--- src/rtl/rx_dram_wr_arbiter.sv ---
// Round-robin drain of whole packets from NUM_CH RX FIFOs into one circular DRAM write region.
// Latency: Buffer_Data_Ready rise to first pop 3 edges; pop to DRAM write 2 cycles; 4 idle cycles between packets.
// Backpressure: pops stop in the cycle DRAM_WR_ready drops; up to 2 in-flight words are still written.
module rx_dram_wr_arbiter #(
  parameter int NUM_CH     = 4,
  parameter int PKT_WORDS  = 128,
  parameter int ADDR_WIDTH = 24,
  parameter int TIMEOUT    = 1024
) (
  input  logic                   DRAM_RD_clk,
  input  logic                   rst_n,
  input  logic [NUM_CH-1:0]      Buffer_Data_Ready,
  input  logic [NUM_CH-1:0]      RX_Buffer_empty,
  input  logic [16*NUM_CH-1:0]   Buffer_RD_Data,
  output logic [NUM_CH-1:0]      DRAM_RD_req,
  input  logic                   DRAM_WR_ready,
  output logic                   DRAM_WR_en,
  output logic [ADDR_WIDTH-1:0]  DRAM_WR_addr,
  output logic [15:0]            DRAM_WR_data,
  output logic [2:0]             Grant_Ch,
  output logic                   Pkt_Done,
  output logic                   Header_Err,
  output logic                   Trailer_Err,
  output logic                   Timeout_Err,
  input  logic                   Err_Clr
);

  localparam int                 STALL_W    = $clog2(TIMEOUT + 1);
  localparam logic [8:0]         PKT_N      = 9'(PKT_WORDS);
  localparam logic [8:0]         PKT_LAST   = 9'(PKT_WORDS - 1);
  localparam logic [STALL_W-1:0] STALL_LAST = STALL_W'(TIMEOUT - 1);
  localparam logic [2:0]         LAST_CH    = 3'(NUM_CH - 1);

  typedef enum logic [1:0] {S_IDLE, S_READ, S_DRAIN, S_DONE} state_t;

  state_t                r_state;
  logic [NUM_CH-1:0]     r_sync1;
  logic [NUM_CH-1:0]     r_sync2;
  logic [2:0]            r_last_grant;
  logic [8:0]            r_word_cnt;
  logic [STALL_W-1:0]    r_stall;
  logic                  r_drain;
  logic                  r_pop_d1;
  logic [8:0]            r_idx_d1;
  logic [ADDR_WIDTH-1:0] r_wr_ptr;

  logic [NUM_CH-1:0]     w_ready;
  logic [NUM_CH-1:0]     w_rot;
  logic [2:0]            w_start;
  logic [2:0]            w_off;
  logic [3:0]            w_sum;
  logic [2:0]            w_grant;
  logic                  w_g_empty;
  logic [15:0]           w_q;
  logic                  w_pop;
  logic                  w_hdr_set;
  logic                  w_trl_set;
  logic                  w_to_set;

  // Two-flop synchroniser for the asynchronous packet-ready flags
  always_ff @(posedge DRAM_RD_clk or negedge rst_n) begin
    if (!rst_n) begin
      r_sync1 <= '0;
      r_sync2 <= '0;
    end else begin
      r_sync1 <= Buffer_Data_Ready;
      r_sync2 <= r_sync1;
    end
  end

  assign w_ready = r_sync2 & ~RX_Buffer_empty;

  // Round-robin pick: rotate so the search starts at last_grant+1, take the lowest set bit, rotate back
  always_comb begin
    w_start = (r_last_grant == LAST_CH) ? 3'd0 : r_last_grant + 3'd1;
    w_rot   = NUM_CH'({w_ready, w_ready} >> w_start);
    w_off   = 3'd0;
    for (int i = NUM_CH - 1; i >= 0; i--) begin
      if (w_rot[i]) w_off = 3'(i);
    end
    w_sum   = {1'b0, w_start} + {1'b0, w_off};
    w_grant = (w_sum >= 4'(NUM_CH)) ? 3'(w_sum - 4'(NUM_CH)) : w_sum[2:0];
  end

  // Select empty flag and FIFO q of the granted channel; fan the pop out one-hot
  always_comb begin
    w_g_empty   = 1'b1;
    w_q         = 16'h0000;
    DRAM_RD_req = '0;
    for (int i = 0; i < NUM_CH; i++) begin
      if (Grant_Ch == 3'(i)) begin
        w_g_empty      = RX_Buffer_empty[i];
        w_q            = Buffer_RD_Data[16*i +: 16];
        DRAM_RD_req[i] = w_pop;
      end
    end
  end

  assign w_pop     = (r_state == S_READ) && DRAM_WR_ready && !w_g_empty && (r_word_cnt < PKT_N);
  assign w_hdr_set = r_pop_d1 && (r_idx_d1 == 9'd0) && (w_q != 16'hDEAD);
  assign w_trl_set = r_pop_d1 && (r_idx_d1 == PKT_LAST) && (w_q != 16'hBEEF);
  assign w_to_set  = (r_state == S_READ) && !w_pop && (r_stall == STALL_LAST);

  // Packet FSM: arbitrate, pop a whole packet, let in-flight words land, then pulse done
  always_ff @(posedge DRAM_RD_clk or negedge rst_n) begin
    if (!rst_n) begin
      r_state      <= S_IDLE;
      r_last_grant <= LAST_CH;
      Grant_Ch     <= 3'd0;
      r_word_cnt   <= 9'd0;
      r_stall      <= '0;
      r_drain      <= 1'b0;
      Pkt_Done     <= 1'b0;
    end else begin
      Pkt_Done <= 1'b0;
      case (r_state)
        S_IDLE: begin
          if (|w_ready) begin
            Grant_Ch     <= w_grant;
            r_last_grant <= w_grant;
            r_word_cnt   <= 9'd0;
            r_stall      <= '0;
            r_state      <= S_READ;
          end
        end
        S_READ: begin
          r_drain <= 1'b0;
          if (w_pop) begin
            r_word_cnt <= r_word_cnt + 9'd1;
            r_stall    <= '0;
            if (r_word_cnt == PKT_LAST) r_state <= S_DRAIN;
          end else begin
            r_stall <= r_stall + 1'b1;
            if (w_to_set) r_state <= S_DRAIN;
          end
        end
        S_DRAIN: begin
          r_drain <= 1'b1;
          if (r_drain) begin
            r_state  <= S_DONE;
            Pkt_Done <= 1'b1;
          end
        end
        S_DONE: begin
          r_state <= S_IDLE;
        end
        default: begin
          r_state <= S_IDLE;
        end
      endcase
    end
  end

  // Write pipeline: pop in t, q valid in t+1 and captured, DRAM write driven in t+2
  always_ff @(posedge DRAM_RD_clk or negedge rst_n) begin
    if (!rst_n) begin
      r_pop_d1     <= 1'b0;
      r_idx_d1     <= 9'd0;
      r_wr_ptr     <= '0;
      DRAM_WR_en   <= 1'b0;
      DRAM_WR_data <= 16'h0000;
      DRAM_WR_addr <= '0;
    end else begin
      r_pop_d1   <= w_pop;
      r_idx_d1   <= r_word_cnt;
      DRAM_WR_en <= r_pop_d1;
      if (r_pop_d1) begin
        DRAM_WR_data <= w_q;
        DRAM_WR_addr <= r_wr_ptr;
        r_wr_ptr     <= r_wr_ptr + 1'b1;
      end
    end
  end

  // Sticky framing/timeout flags; a set in the same cycle as Err_Clr wins
  always_ff @(posedge DRAM_RD_clk or negedge rst_n) begin
    if (!rst_n) begin
      Header_Err  <= 1'b0;
      Trailer_Err <= 1'b0;
      Timeout_Err <= 1'b0;
    end else begin
      Header_Err  <= w_hdr_set | (Header_Err  & ~Err_Clr);
      Trailer_Err <= w_trl_set | (Trailer_Err & ~Err_Clr);
      Timeout_Err <= w_to_set  | (Timeout_Err & ~Err_Clr);
    end
  end

endmodule
--- config.mk ---
export PLATFORM = asap7
export DESIGN_NAME = rx_dram_wr_arbiter
export DESIGN_NICKNAME = d
export VERILOG_FILES = /design/src/rtl/rx_dram_wr_arbiter.sv
export SDC_FILE = /design/constraint.sdc
export NUM_CORES = 1
export LEC_CHECK = 0
export BUFFER_PORTS_ARGS = -buffer_cell BUFx2_ASAP7_75t_R
export CAP_MARGIN = 20
export CORE_AREA = 1.2 1.2 17.1 12.6
export CORNER = BC
export CTS_CLUSTER_SIZE = 28
export DETAILED_ROUTE_END_ITERATION = 10
export DIE_AREA = 0 0 18.3 13.8
export PLACE_DENSITY = 0.73
export SLEW_MARGIN = 15
export SYNTH_ARGS = -nofsm -noshare
export SYNTH_HDL_FRONTEND = slang
export SYNTH_SLANG_ARGS = --single-unit
export TNS_END_PERCENT = 10
--- constraint.sdc ---
# times in ps, capacitances in fF
create_clock -name DRAM_RD_clk -period 250 [get_ports DRAM_RD_clk]
set_input_delay 25 -clock DRAM_RD_clk [delete_from_list [all_inputs] [get_ports DRAM_RD_clk]]
set_output_delay 25 -clock DRAM_RD_clk [all_outputs]
set_load 0.5 [all_outputs]
Word level (Yosys, flattened, before mapping)
Cells that the tools add are included.
{ "totals": {"register_bits": 116, "wordCells": 107, "output_inout_bits": 52} }
{ "classes": {"shift": 1, "n_addsub": 6, "n_eq_ne": 17, "n_reduce_logical": 21, "n_mux": 33, "n_lt_le_gt_ge": 2, "bitwise_logic": 9} }
{ "op_table": {"columns": ["op", "n"], "rows": [
  ["$mux W16", 4],
  ["$ne A16 B16 Y1 const B", 2],
  ["$add A24 B1 Y24 const B", 1],
  ["$mux W11", 2],
  ["$pmux W11 S2", 1],
  ["$eq A9 B7 Y1 const B", 2],
  ["$mux W9", 2],
  ["$pmux W9 S2", 1],
  ["$mux W2", 7],
  ["$mux W3", 4],
  ["$add A11 B1 Y11 const B", 1],
  ["$eq A11 B10 Y1 const B", 1],
  ["$mux W1", 10],
  ["$add A9 B1 Y9 const B", 1],
  ["$eq A3 B2 Y1 const B", 3],
  ["$logic_and A1 B1 Y1", 9],
  ["$logic_not A9 Y1", 1],
  ["$lt A9 B8 Y1 const B", 1],
  ["$pmux W2 S4", 1],
  ["$shr A8 B3 Y4", 1],
  ["$ne A2 B2 Y1 const B", 3],
  ["$add A3 B3 Y4", 1],
  ["$and A4 B4 Y4", 1],
  ["$eq A2 B2 Y1 const B", 2],
  ["20 further kinds", 27]
]} }

Longest topological paths before layout
Gate-level depths: netlist of run 1.
{ "depth": {"word_depth": 14, "mapped_depth": 9, "depth_no_buf": 7} }

Worst setup path before layout of run 1
OpenSTA, ideal clock, no wires.
{ "synth_timing": {"path_kind": "register to register", "startpoint": "reg r_pop_d1", "endpoint": "reg r_wr_ptr[23]", "arrival_ps": 214.7, "setup_slack_ps": 20.0, "stages_incl_launch_ff": 8, "cell_sequence": "DFFASRHQNx1 BUFx6f OR4x2 OR3x2 OR4x1 OR3x1 NOR2x1 XNOR2x1"} }
{ "synth_rtl": {"columns": ["element", "line_no", "source"], "rows": [
  ["from (decl)", "43", "logic r_pop_d1;"],
  ["from (signal assigned)", "164", "r_pop_d1 <= w_pop;"],
  ["to (signal assigned)", "170", "r_wr_ptr <= r_wr_ptr + 1'b1;"],
  ["to (decl)", "45", "logic [ADDR_WIDTH-1:0] r_wr_ptr;"]
]} }

Final worst setup path of run 1
{ "layout_timing": {"startpoint": "reg Grant_Ch[1]", "endpoint": "reg Header_Err"} }
{ "layout_via": {"elab_chain_cells": 8, "word_cells_on_any_way": 11} }
{ "layout_rtl": {"columns": ["element", "line_no", "source"], "rows": [
  ["from (decl)", "20", "output logic [2:0] Grant_Ch,"],
  ["from (signal assigned)", "119", "Grant_Ch <= w_grant;"],
  ["$logic_not A3 Y1", "91", "if (Grant_Ch == 3'(i)) begin"],
  ["$mux W16 (3 in series)", "91", null],
  ["$mux W16 *", "91", null],
  ["$ne A16 B16 Y1 *", "100", "assign w_hdr_set = r_pop_d1 && (r_idx_d1 == 9'd0) && (w_q != 16'hDEAD);"],
  ["$logic_and A1 B1 Y1 *", "100", null],
  ["$or A1 B1 Y1 *", "182", "Header_Err <= w_hdr_set | (Header_Err & ~Err_Clr);"],
  ["to (signal assigned)", "182", null],
  ["to (decl)", "22", "output logic Header_Err,"]
]} }
Every way passes the cells marked *; elsewhere a longest branch is shown, timed or not.
A chain may end at the register's enable or synchronous reset.

==> impl_results.md, run 1 <==
* Total power per unit cell area at 28300 nW/um^2
* Die Y at 13.8 microns
* Fin Hold WS at 2.42 ps
* Final Max Tran Viols at 0
* Final net count at 958
* 1st-iter DRT viols at 181
* Clk_skew at 5.20 ps
* Final core occ at 62.7%
* Peak VDD IR at 0.0115 V
* M4 usage at 3.56%
* Dpl hpwl at 1440 microns
* Die area at 253 sq um
* CP Launch Type: flip-flop
* Crit path required time at 304 ps
* GP Congestion at 0.558
* LEAKAGE at 54.0 nW
* Worst slew margin at 64.9%
* Top_reg_cell synth: DFFASRHQNx1
* CP max FO at 39
* Via density at 6.59
* Largest net degree at the start of global routing at 52
* DRT Pass-1 Iters at 4
* First-pass GRT wire length at 3000 microns
* Total power at 3.11 mW
* Htree depth at 4
* Post-Route WL at 1890 microns
* M2 usage at 22.7%
* Critical path class: reg -> reg
* Top Usage Layer GRT: M2
* Rows at 41
* Min Tclk post-route at 247 ps
* Unrepaired setup endpoints after global routing: false
* I/O pins at 128
* Setup_tns at 0 ps
* Diode count at 0
* Cts bufs inserted at 17
* Worst-Margin Slew at 112 ps
* Final Hold Viols at 0
* Syn. warnings at 1
* Critical path data arrival time at 301 ps
* Critical Path End Type: flip-flop
* Mapped Area at 86.9 sq um
* Hold Path Class: in -> reg
* Gr usage total at 9.17%
* Share of cells above drive strength 1 at 38.5%
* Seq/Total Area, Yosys at 49.7%
* Period utilisation layout at 98.6%
* Syn avg cell area at 0.144 sq um
* Core Area at 175 sq um
* Final ANT Viol Nets at 0
* Footprint of the multi-input gates at 36.1 sq um
* GRT Residual Overflow at 0
* Setup violators final at 0
* Post-route DRC at 0
* Via count at 6430
* Register area at 43.2 sq um
* GR Util M3 at 16.2%
* Layout area overhead at 26.4%
* Status: finished clean
* Fill cells at 923
* Reg clk slew, reported paths at 11 ps
* Post-DR wirelength/cell at 1.94 microns
* Count of buffers from port buffering at 126
* Yosys reg bits at 114
* Max_cap viols at 0
* Placed insts at 918
* Number of global-route vias before repair at 5752
* Max Freq at 4060 MHz
* Post-Syn Instances at 603
* Die Wd at 18.3 microns
* Ys async rst share at 100%
* CTS sink cnt at 114
* Finished Layout Cells at 975
* Worst-skew pair later-pin latency at 63 ps
* CTS tree: built
* Max Buffers Root-to-Sink at 2
* Initial core utilization at 49.6%
* Synth cell types at 35
* Root Driver: BUFx4
[synth_stat cells, types with 20 or more instances]
cell | n | area share, %
INVx1 | 115 | 5.8
DFFASRHQNx1 | 114 | 50
NAND2x1 | 56 | 5.6
OA211x2 | 31 | 4.2
OA21x2 | 31 | 3.6
OAI21x1 | 28 | 3.8
OR3x1 | 28 | 2.8
AND2x2 | 24 | 2.4
NOR2x1 | 24 | 2.4
XNOR2x2 | 24 | 4.4
AO21x1 | 20 | 2.0
BUFx2 | 20 | 1.7
[path summary, 6_finish.rpt]
kind,from,to,slack (ps),cells past startpoint
hold / removal,Buffer_RD_Data[47],DRAM_WR_data[15],2,5
max in group asynchronous,rst_n,Grant_Ch[1],196,5
setup reg to reg,Grant_Ch[1],Header_Err,3,8
min in group asynchronous,rst_n,r_last_grant[0],4,4
setup / recovery,Grant_Ch[1],Header_Err,3,8
hold reg to reg,r_sync1[2],r_sync2[2],31,1
[what timing repair did]
item                                    in CTS  in global routing
setup buffers                                0                  1
endpoints found under the setup margin       1                  3
gates cloned                                 1                  0
hold buffers                                24                  1
resized for setup                            6                  1
endpoints found under the hold margin       25                  1
[flip-flops by register name, summed over array words and instances (netlist names)]
name and cells:
DRAM_WR_addr 24, Pkt_Done 1, r_last_grant 2, DRAM_WR_en 1, r_word_cnt 9, Header_Err 1, Trailer_Err 1, r_sync1 4
r_drain 1, r_sync2 4, r_stall 11, r_pop_d1 1, r_idx_d1 9, DRAM_WR_data 16, Timeout_Err 1, r_wr_ptr 24
Grant_Ch 2, r_state 2
[report_power, final]
part / internal [mW] / leakage [nW] / switching, mW / total [mW]
Clock: 0.468 / 4.30 / 0.295 / 0.763
Sequential: 0.828 / 12.4 / 0.126 / 0.954
Combinational: 0.737 / 37.2 / 0.657 / 1.39
Total: 2.03 / 54.0 / 1.08 / 3.11
[routing by layer]
layer | part of all wire [%] | wire [microns] | vias to the layer above
M7 | 0 | 0 | -
M5 | 4.2 | 80 | 0
M1 | - | - | 2386
M6 | 0 | 0 | 0
M4 | 13 | 245 | 83
M3 | 44 | 823 | 463
M2 | 39 | 738 | 3498
[logic make-up (layout without fill, tap and decap cells)]
logic type               after synthesis  count (layout)  share of synthesized area [%]
XOR/XNOR                              33              33                           6.11
buffers and inverters                142             319                           8.58
other                                  2             115                          0.101
flip-flops                           114             114                           49.7
AO/OA/AOI/OAI                        121             121                           15.4
adder cells (fa/ha/maj)                2               2                          0.302
AND/OR/NAND/NOR                      189             189                           19.8
[cell usage in the layout (no fill, tap or decap), drive strengths merged, types with 2 or more instances in the layout]
| master | n |
|---|---|
| OR5 | 5 |
| AO32 | 2 |
| NAND2 | 56 |
| AOI21 | 4 |
| TIEHI | 114 |
| AND3 | 10 |
| MAJ | 2 |
| BUF | 196 |
| OAI21 | 28 |
| DFFASRHQN | 114 |
| INV | 123 |
| OR2 | 15 |
| OR3 | 29 |
| AO21 | 20 |
| AND5 | 2 |
| OA211 | 31 |
| XOR2 | 8 |
| AO211 | 2 |
| XNOR2 | 25 |
| AND4 | 8 |
| AND2 | 24 |
| OA21 | 31 |
| NOR2 | 24 |
| OR4 | 15 |
[worst max-delay path, cell delays in order (launching register included)]
cell and delay, ps:
DFFASRHQNx1 47, BUFx6f 27, BUFx4f 25, NAND2x1 7, OA211x2 25, AO21x1 20
OR4x1 31, OR4x1 24, AO32x1 23
[area by class of cell]
| class | instances | area share [%] |
|---|---|---|
| Sequential cell | 114 | 39.3 |
| Multi-Input combinational cell | 345 | 32.9 |
| Timing Repair Buffer | 174 | 12.1 |
| Inverter | 115 | 4.59 |
| Tie cell | 115 | 4.58 |
| Clock buffer | 22 | 3.73 |
| Tap cell | 82 | 2.18 |
| Clock inverter | 8 | 0.597 |
[per-stage QoR]
| stage | worst slack, ps | cell area, sq um |
|---|---|---|
| 4_1_cts | 0.0585 | 110 |
| 3_3_place_gp | 16.9 | 103 |
| 6_report | 3.43 | 110 |
| 3_5_place_dp | 16.5 | 103 |
| 2_1_floorplan | 20.0 | 91.8 |
| 5_1_grt | 0.331 | 110 |
No activity file was read; power rests on OpenSTA's default activity.
==> run 2, diff against run 1 <==
--- a/config.mk
+++ b/config.mk
@@ -5,13 +5,14 @@
 export SDC_FILE = /design/constraint.sdc
 export NUM_CORES = 1
 export LEC_CHECK = 0
+export ABC_AREA = 1
 export BUFFER_PORTS_ARGS = -buffer_cell BUFx2_ASAP7_75t_R
 export CAP_MARGIN = 20
-export CORE_AREA = 1.2 1.2 17.1 12.6
+export CORE_AREA = 1.2 1.2 17.5 12.8
 export CORNER = BC
 export CTS_CLUSTER_SIZE = 28
 export DETAILED_ROUTE_END_ITERATION = 10
-export DIE_AREA = 0 0 18.3 13.8
+export DIE_AREA = 0 0 18.7 14
 export PLACE_DENSITY = 0.73
 export SLEW_MARGIN = 15
 export SYNTH_ARGS = -nofsm -noshare
==> impl_results.md, run 2 <==
* Status: finished clean
* Worst-skew pair later-pin latency at 62 ps
* Commonest non-fill, non-tap cell in the layout: BUFx2
* Most frequent cells in the layout: BUFx2, DFFASRHQNx1, TIEHIx1
* Initial core utilization at 49.3%
* Cell Chain, Critical Path: BUFx6f -> INVx11 -> NOR2x2 -> AO22x2 -> NOR2x2 -> BUFx6f -> AND3x1 -> BUFx3
* First-pass GRT wire length at 2810 microns
* Post-DR wirelength/cell at 1.70 microns
* Biggest regs: DRAM_WR_addr (24), r_wr_ptr (24), DRAM_WR_data (16)
* I/O pins at 128
* GP Congestion at 0.542
* Post-Syn Instances at 643
* Setup ws final at 6.68 ps
* Core Area at 184 sq um
* Root Driver: BUFx4
* Seq/Total Area, Yosys at 47.5%
* Dpl cell area at 106 sq um
* Reg clk slew, reported paths at 11 ps
* Die area at 262 sq um
* Post-route design area at 113 sq um
* Mapped Area at 90.9 sq um
* Synth cell types at 37
* Worst-Margin Slew at 155 ps
* Cell family with most CP delay: buffers and inverters
* Critical path data arrival time at 218 ps
* Total power per unit cell area at 26200 nW/um^2
* Most frequent cell after synthesis: DFFASRHQNx1
* Post-Route WL at 1730 microns
* Final Hold Viols at 0
* Largest net degree at the start of global routing at 74
* CP bufs+invs at 4
* Syn. warnings at 1
* Rows at 42
* Max Freq at 4110 MHz
* Hold Path Class: in -> reg
* Cts bufs inserted at 17
* GRT Residual Overflow at 0
* Period utilisation layout at 97.3%
* LEAKAGE at 53.5 nW
* Final Max Tran Viols at 0
* Gr usage total at 8.21%
* Top post-synthesis cells by area: DFFASRHQNx1, NOR2x1, INVx1, AO21x1, AO22x1
* Number of global-route vias before repair at 5875
* Critical Path End Type: primary output
* CTS tree: built
* Count of buffers from port buffering at 126
* Via count at 6409
* Final ANT Viol Nets at 0
* Max_cap viols at 0
* Via density at 6.30
* Layout area overhead at 24.7%
* Share of cells above drive strength 1 at 29.3%
* Synth cell count leaders: DFFASRHQNx1, INVx1, NOR2x1, AO21x1, NAND2x1
* Die Y at 14 microns
* Clk_skew at 3.98 ps
* Ys async rst share at 100%
* Setup_tns at 0 ps
* Top_reg_cell synth: DFFASRHQNx1
* Max Buffers Root-to-Sink at 2
* Die Wd at 18.7 microns
* DRT Pass-1 Iters at 3
* Slowest stage delay, CP at 45 ps
* Dominant cell type by area after synthesis: DFFASRHQNx1
* Post-synth top area share at 47.5%
* Post-route DRC at 0
* Diode count at 0
* Critical path's slowest cell: DFFASRHQNx1
* CP max FO at 6
* Peak VDD IR at 0.0142 V
* Htree depth at 4
* Crit path required time at 225 ps
* Final net count at 997
* Dpl hpwl at 1340 microns
* Unrepaired setup endpoints after global routing: true
* Min Tclk post-route at 243 ps
* Setup violators final at 0
* Worst slew margin at 51.7%
* Syn avg cell area at 0.141 sq um
* CP Launch Type: flip-flop
* CTS sink cnt at 114
* Critical path class: reg -> out
* 1st-iter DRT viols at 112
* Final core occ at 61.5%
* Place WS at 17.1 ps
* Yosys reg bits at 114
## run 2: final cells by class
type,instances,area [sq um]
sequential,114,43.2
clock buffer,20,3.69
clock inverter,11,0.977
timing repair buffer,165,12.6
multi-input combinational,387,39.8
inverter,121,5.63
tie,115,5.03
fill,1018,70.9
tap,84,2.45
## run 2: through the flow
step | cells | power, mW | hold slack [ps]
floorplan | 756 | 2.01 | -0.792
global placement | 958 | 2.19 | 20.8
CTS | 1017 | 2.99 | 0.749
detailed placement | 958 | 2.20 | 20.8
global route | 1017 | 3.09 | 1.71
finish | 1017 | 2.98 | 1.84
## run 2: cell families (layout without fill, tap and decap cells)
| group | count (synthesis) | in the layout | share of synthesized area (%) |
|---|---|---|---|
| AOI/OAI and AO/OA | 149 | 149 | 17.9 |
| buffers and inverters | 140 | 317 | 8.58 |
| and+or+nand+nor | 216 | 216 | 22.0 |
| xor gates and xnor gates | 22 | 22 | 3.90 |
| DFF | 114 | 114 | 47.5 |
| other | 2 | 115 | 0.0962 |
## run 2: worst paths after layout
| path | slack [ps] | cells after the start | endpoint | from |
|---|---|---|---|---|
| worst max-delay path | 7 | 8 | DRAM_RD_req[0] | Grant_Ch[0] |
| worst min-delay path | 2 | 4 | Timeout_Err | Err_Clr |
| worst max register to register | 21 | 11 | r_word_cnt[4] | Grant_Ch[0] |
| worst min register to register | 31 | 1 | r_sync2[2] | r_sync1[2] |
| max in group asynchronous | 159 | 7 | DRAM_WR_data[0] | rst_n |
| min in group asynchronous | 13 | 6 | DRAM_WR_addr[6] | rst_n |
## run 2: routing by layer
| metal | GRT usage, % | routed length, microns | vias up | part of all wire [%] |
|---|---|---|---|---|
| M1 | - | - | 2493 | - |
| M2 | 21.2 | 744 | 3469 | 43 |
| M3 | 13.8 | 708 | 373 | 41 |
| M4 | 3.55 | 205 | 74 | 12 |
| M5 | 2.39 | 68 | 0 | 3.9 |
| M6 | 0 | 0 | 0 | 0 |
| M7 | 0 | 0 | - | 0 |
## run 2: what timing repair did
action | in CTS | in global routing
cloned | 1 | 0
resized for setup | 6 | 1
endpoints found under the hold margin | 119 | 1
setup buffers | 6 | 0
hold buffers | 21 | 1
pin swaps | 2 | 1
setup endpoints to repair | 1 | 2
## run 2: power by group
| group | switching, mW | internal [mW] | leakage [nW] |
|---|---|---|---|
| logic | 0.869 | 0.612 | 37.3 |
| registers | 0.0918 | 0.659 | 12.0 |
| clock network | 0.313 | 0.432 | 4.18 |
## run 2: worst reg2reg max path, stage delays in order (launching register included)
cell and delay (ps):
DFFASRHQNx1 45, BUFx6f 22, INVx11 8, NOR2x2 7, AO22x2 22, NOR2x2 11
NAND2x2 11, BUFx3 22, NAND2x2 23, INVx2 16, OA21x2 20, NOR2x1 7
==> run 3, diff against run 2 <==
--- a/config.mk
+++ b/config.mk
@@ -14,6 +14,7 @@
 export DETAILED_ROUTE_END_ITERATION = 10
 export DIE_AREA = 0 0 18.7 14
 export PLACE_DENSITY = 0.73
+export RECOVER_POWER = 50
 export SLEW_MARGIN = 15
 export SYNTH_ARGS = -nofsm -noshare
 export SYNTH_HDL_FRONTEND = slang
==> impl_results.md, run 3 (synthesis results as in run 2) <==
* Footprint of the multi-input gates at 39.8 sq um
* Commonest non-fill, non-tap cell in the layout: BUFx2
* M3 Wirelength at 708 microns
* Die Wd at 18.7 microns
* Total power per unit cell area at 26300 nW/um^2
* Top Usage Layer GRT: M2
* Max Freq at 4110 MHz
* Critical path class: reg -> out
* Final net count at 997
* Post-DR wirelength/cell at 1.70 microns
* Period utilisation layout at 97.3%
* Setup violators final at 0
* M2 usage at 21.2%
* Total power at 2.98 mW
* CP max FO at 6
* CTS sink cnt at 114
* Wire length on M4 at 205 microns
* Max_cap viols at 0
* Gr usage total at 8.21%
* Largest net degree at the start of global routing at 74
* Most frequent cells in the layout: BUFx2, DFFASRHQNx1, TIEHIx1
* Reg clk slew, reported paths at 11 ps
* Diode count at 0
* Die Y at 14 microns
* M4 usage at 3.55%
* First-pass GRT wire length at 2810 microns
* Initial core utilization at 49.3%
* Final Max Tran Viols at 0
* Layout area overhead at 24.6%
* GP Congestion at 0.542
* Min Tclk post-route at 243 ps
* Rows at 42
* Worst-Margin Slew at 268 ps
* Die area at 262 sq um
* Share of cells above drive strength 1 at 29.3%
* Setup ws final at 6.67 ps
* Core Area at 184 sq um
* Cts bufs inserted at 17
* Htree depth at 4
* Crit path required time at 225 ps
* Critical Path End Type: primary output
* GR Util M3 at 13.8%
* CP Launch Type: flip-flop
* Hold Path Class: in -> reg
* Via count at 6406
* DRT Pass-1 Iters at 3
* Worst slew margin at 16.3%
* LEAKAGE at 53.4 nW
* Post-route DRC at 0
* Place WS at 17.1 ps
* M2 WL at 745 microns
* I/O pins at 128
* Clk_skew at 3.99 ps
* Status: finished clean
* Root Driver: BUFx4
* Max Buffers Root-to-Sink at 2
* Final ANT Viol Nets at 0
* 1st-iter DRT viols at 112
* Final Hold Viols at 0
* Unrepaired setup endpoints after global routing: true
* Peak VDD IR at 0.0142 V
* Post-Route WL at 1730 microns
* Biggest regs: DRAM_WR_addr (24), r_wr_ptr (24), DRAM_WR_data (16)
* Count of buffers from port buffering at 126
* CTS tree: built
* Critical path data arrival time at 218 ps
* Number of global-route vias before repair at 5875
* Dpl hpwl at 1340 microns
* Via density at 6.30
* Register area at 43.2 sq um
* Worst-skew pair later-pin latency at 62 ps
* Fill cells at 1021
* GRT Residual Overflow at 0
==> run 3: cell count changes in the layout (fill, tap and decap cells not counted) <==
cell and change:
BUFx2 +2, BUFx3 -1, BUFx6f -1
==> run 3: power by group <==
| group | total [mW] | switching [mW] | internal (mW) |
|---|---|---|---|
| combinational | 1.48 | 0.869 | 0.611 |
| clock | 0.745 | 0.313 | 0.432 |
| sequential | 0.751 | 0.0918 | 0.659 |
==> run 3: final timing paths <==
| kind | from | slack (ps) | depth (start not counted) | endpoint |
|---|---|---|---|---|
| max in group asynchronous | rst_n | 109 | 7 | DRAM_WR_data[0] |
| max reg2reg | Grant_Ch[0] | 21 | 11 | r_word_cnt[4] |
| min reg2reg | r_sync1[2] | 31 | 1 | r_sync2[2] |
| min in group asynchronous | rst_n | 12 | 6 | DRAM_WR_addr[6] |
| max | Grant_Ch[0] | 7 | 8 | DRAM_RD_req[0] |
| min | Err_Clr | 2 | 4 | Timeout_Err |
==> run 3: area by class of cell <==
| type | count | area share [%] |
|---|---|---|
| tie cells | 115 | 4.44 |
| clock inverters | 11 | 0.862 |
| clock buffers | 20 | 3.26 |
| well taps | 84 | 2.16 |
| inverters | 121 | 4.97 |
| flip-flops and latches | 114 | 38.1 |
| multi-input cells | 387 | 35.2 |
| repair buffers | 165 | 11.0 |
==> run 3: timing repair <==
| item | 4_1_cts | 5_1_grt |
|---|---|---|
| pin swaps | 2 | 1 |
| gates resized for setup | 6 | 1 |
| setup buffers | 6 | 0 |
| endpoints found under the setup margin | 1 | 2 |
| hold endpoints to repair | 119 | 1 |
| gates cloned | 1 | 0 |
| hold buffers | 21 | 1 |
==> run 3: stage by stage <==
stage	setup TNS [ps]	instances	util (%)	hold WS (ps)	area [sq um]
after floorplan	0	756	-	-0.792	95.9
after global placement	0	958	57.7	20.8	106
after detailed placement	0	958	57.7	20.8	106
after CTS	0	1017	61.5	0.749	113
after global routing	-2.42	1017	61.5	1.66	113
final	0	1017	61.5	1.84	113
==> run 3: worst max-delay path, stage by stage, from the launching register on <==
cell	delay [ps]
DFFASRHQNx1	45
BUFx6f	22
INVx11	7
NOR2x2	7
AO22x2	22
NOR2x2	11
BUFx6f	14
AND3x1	16
BUFx3	12
==> run 3: metal layers <==
layer | part of all wire, % | vias to the layer above
M4 | 12 | 74
M5 | 3.9 | 0
M2 | 43 | 3466
M7 | 0 | -
M1 | - | 2493
M6 | 0 | 0
M3 | 41 | 373
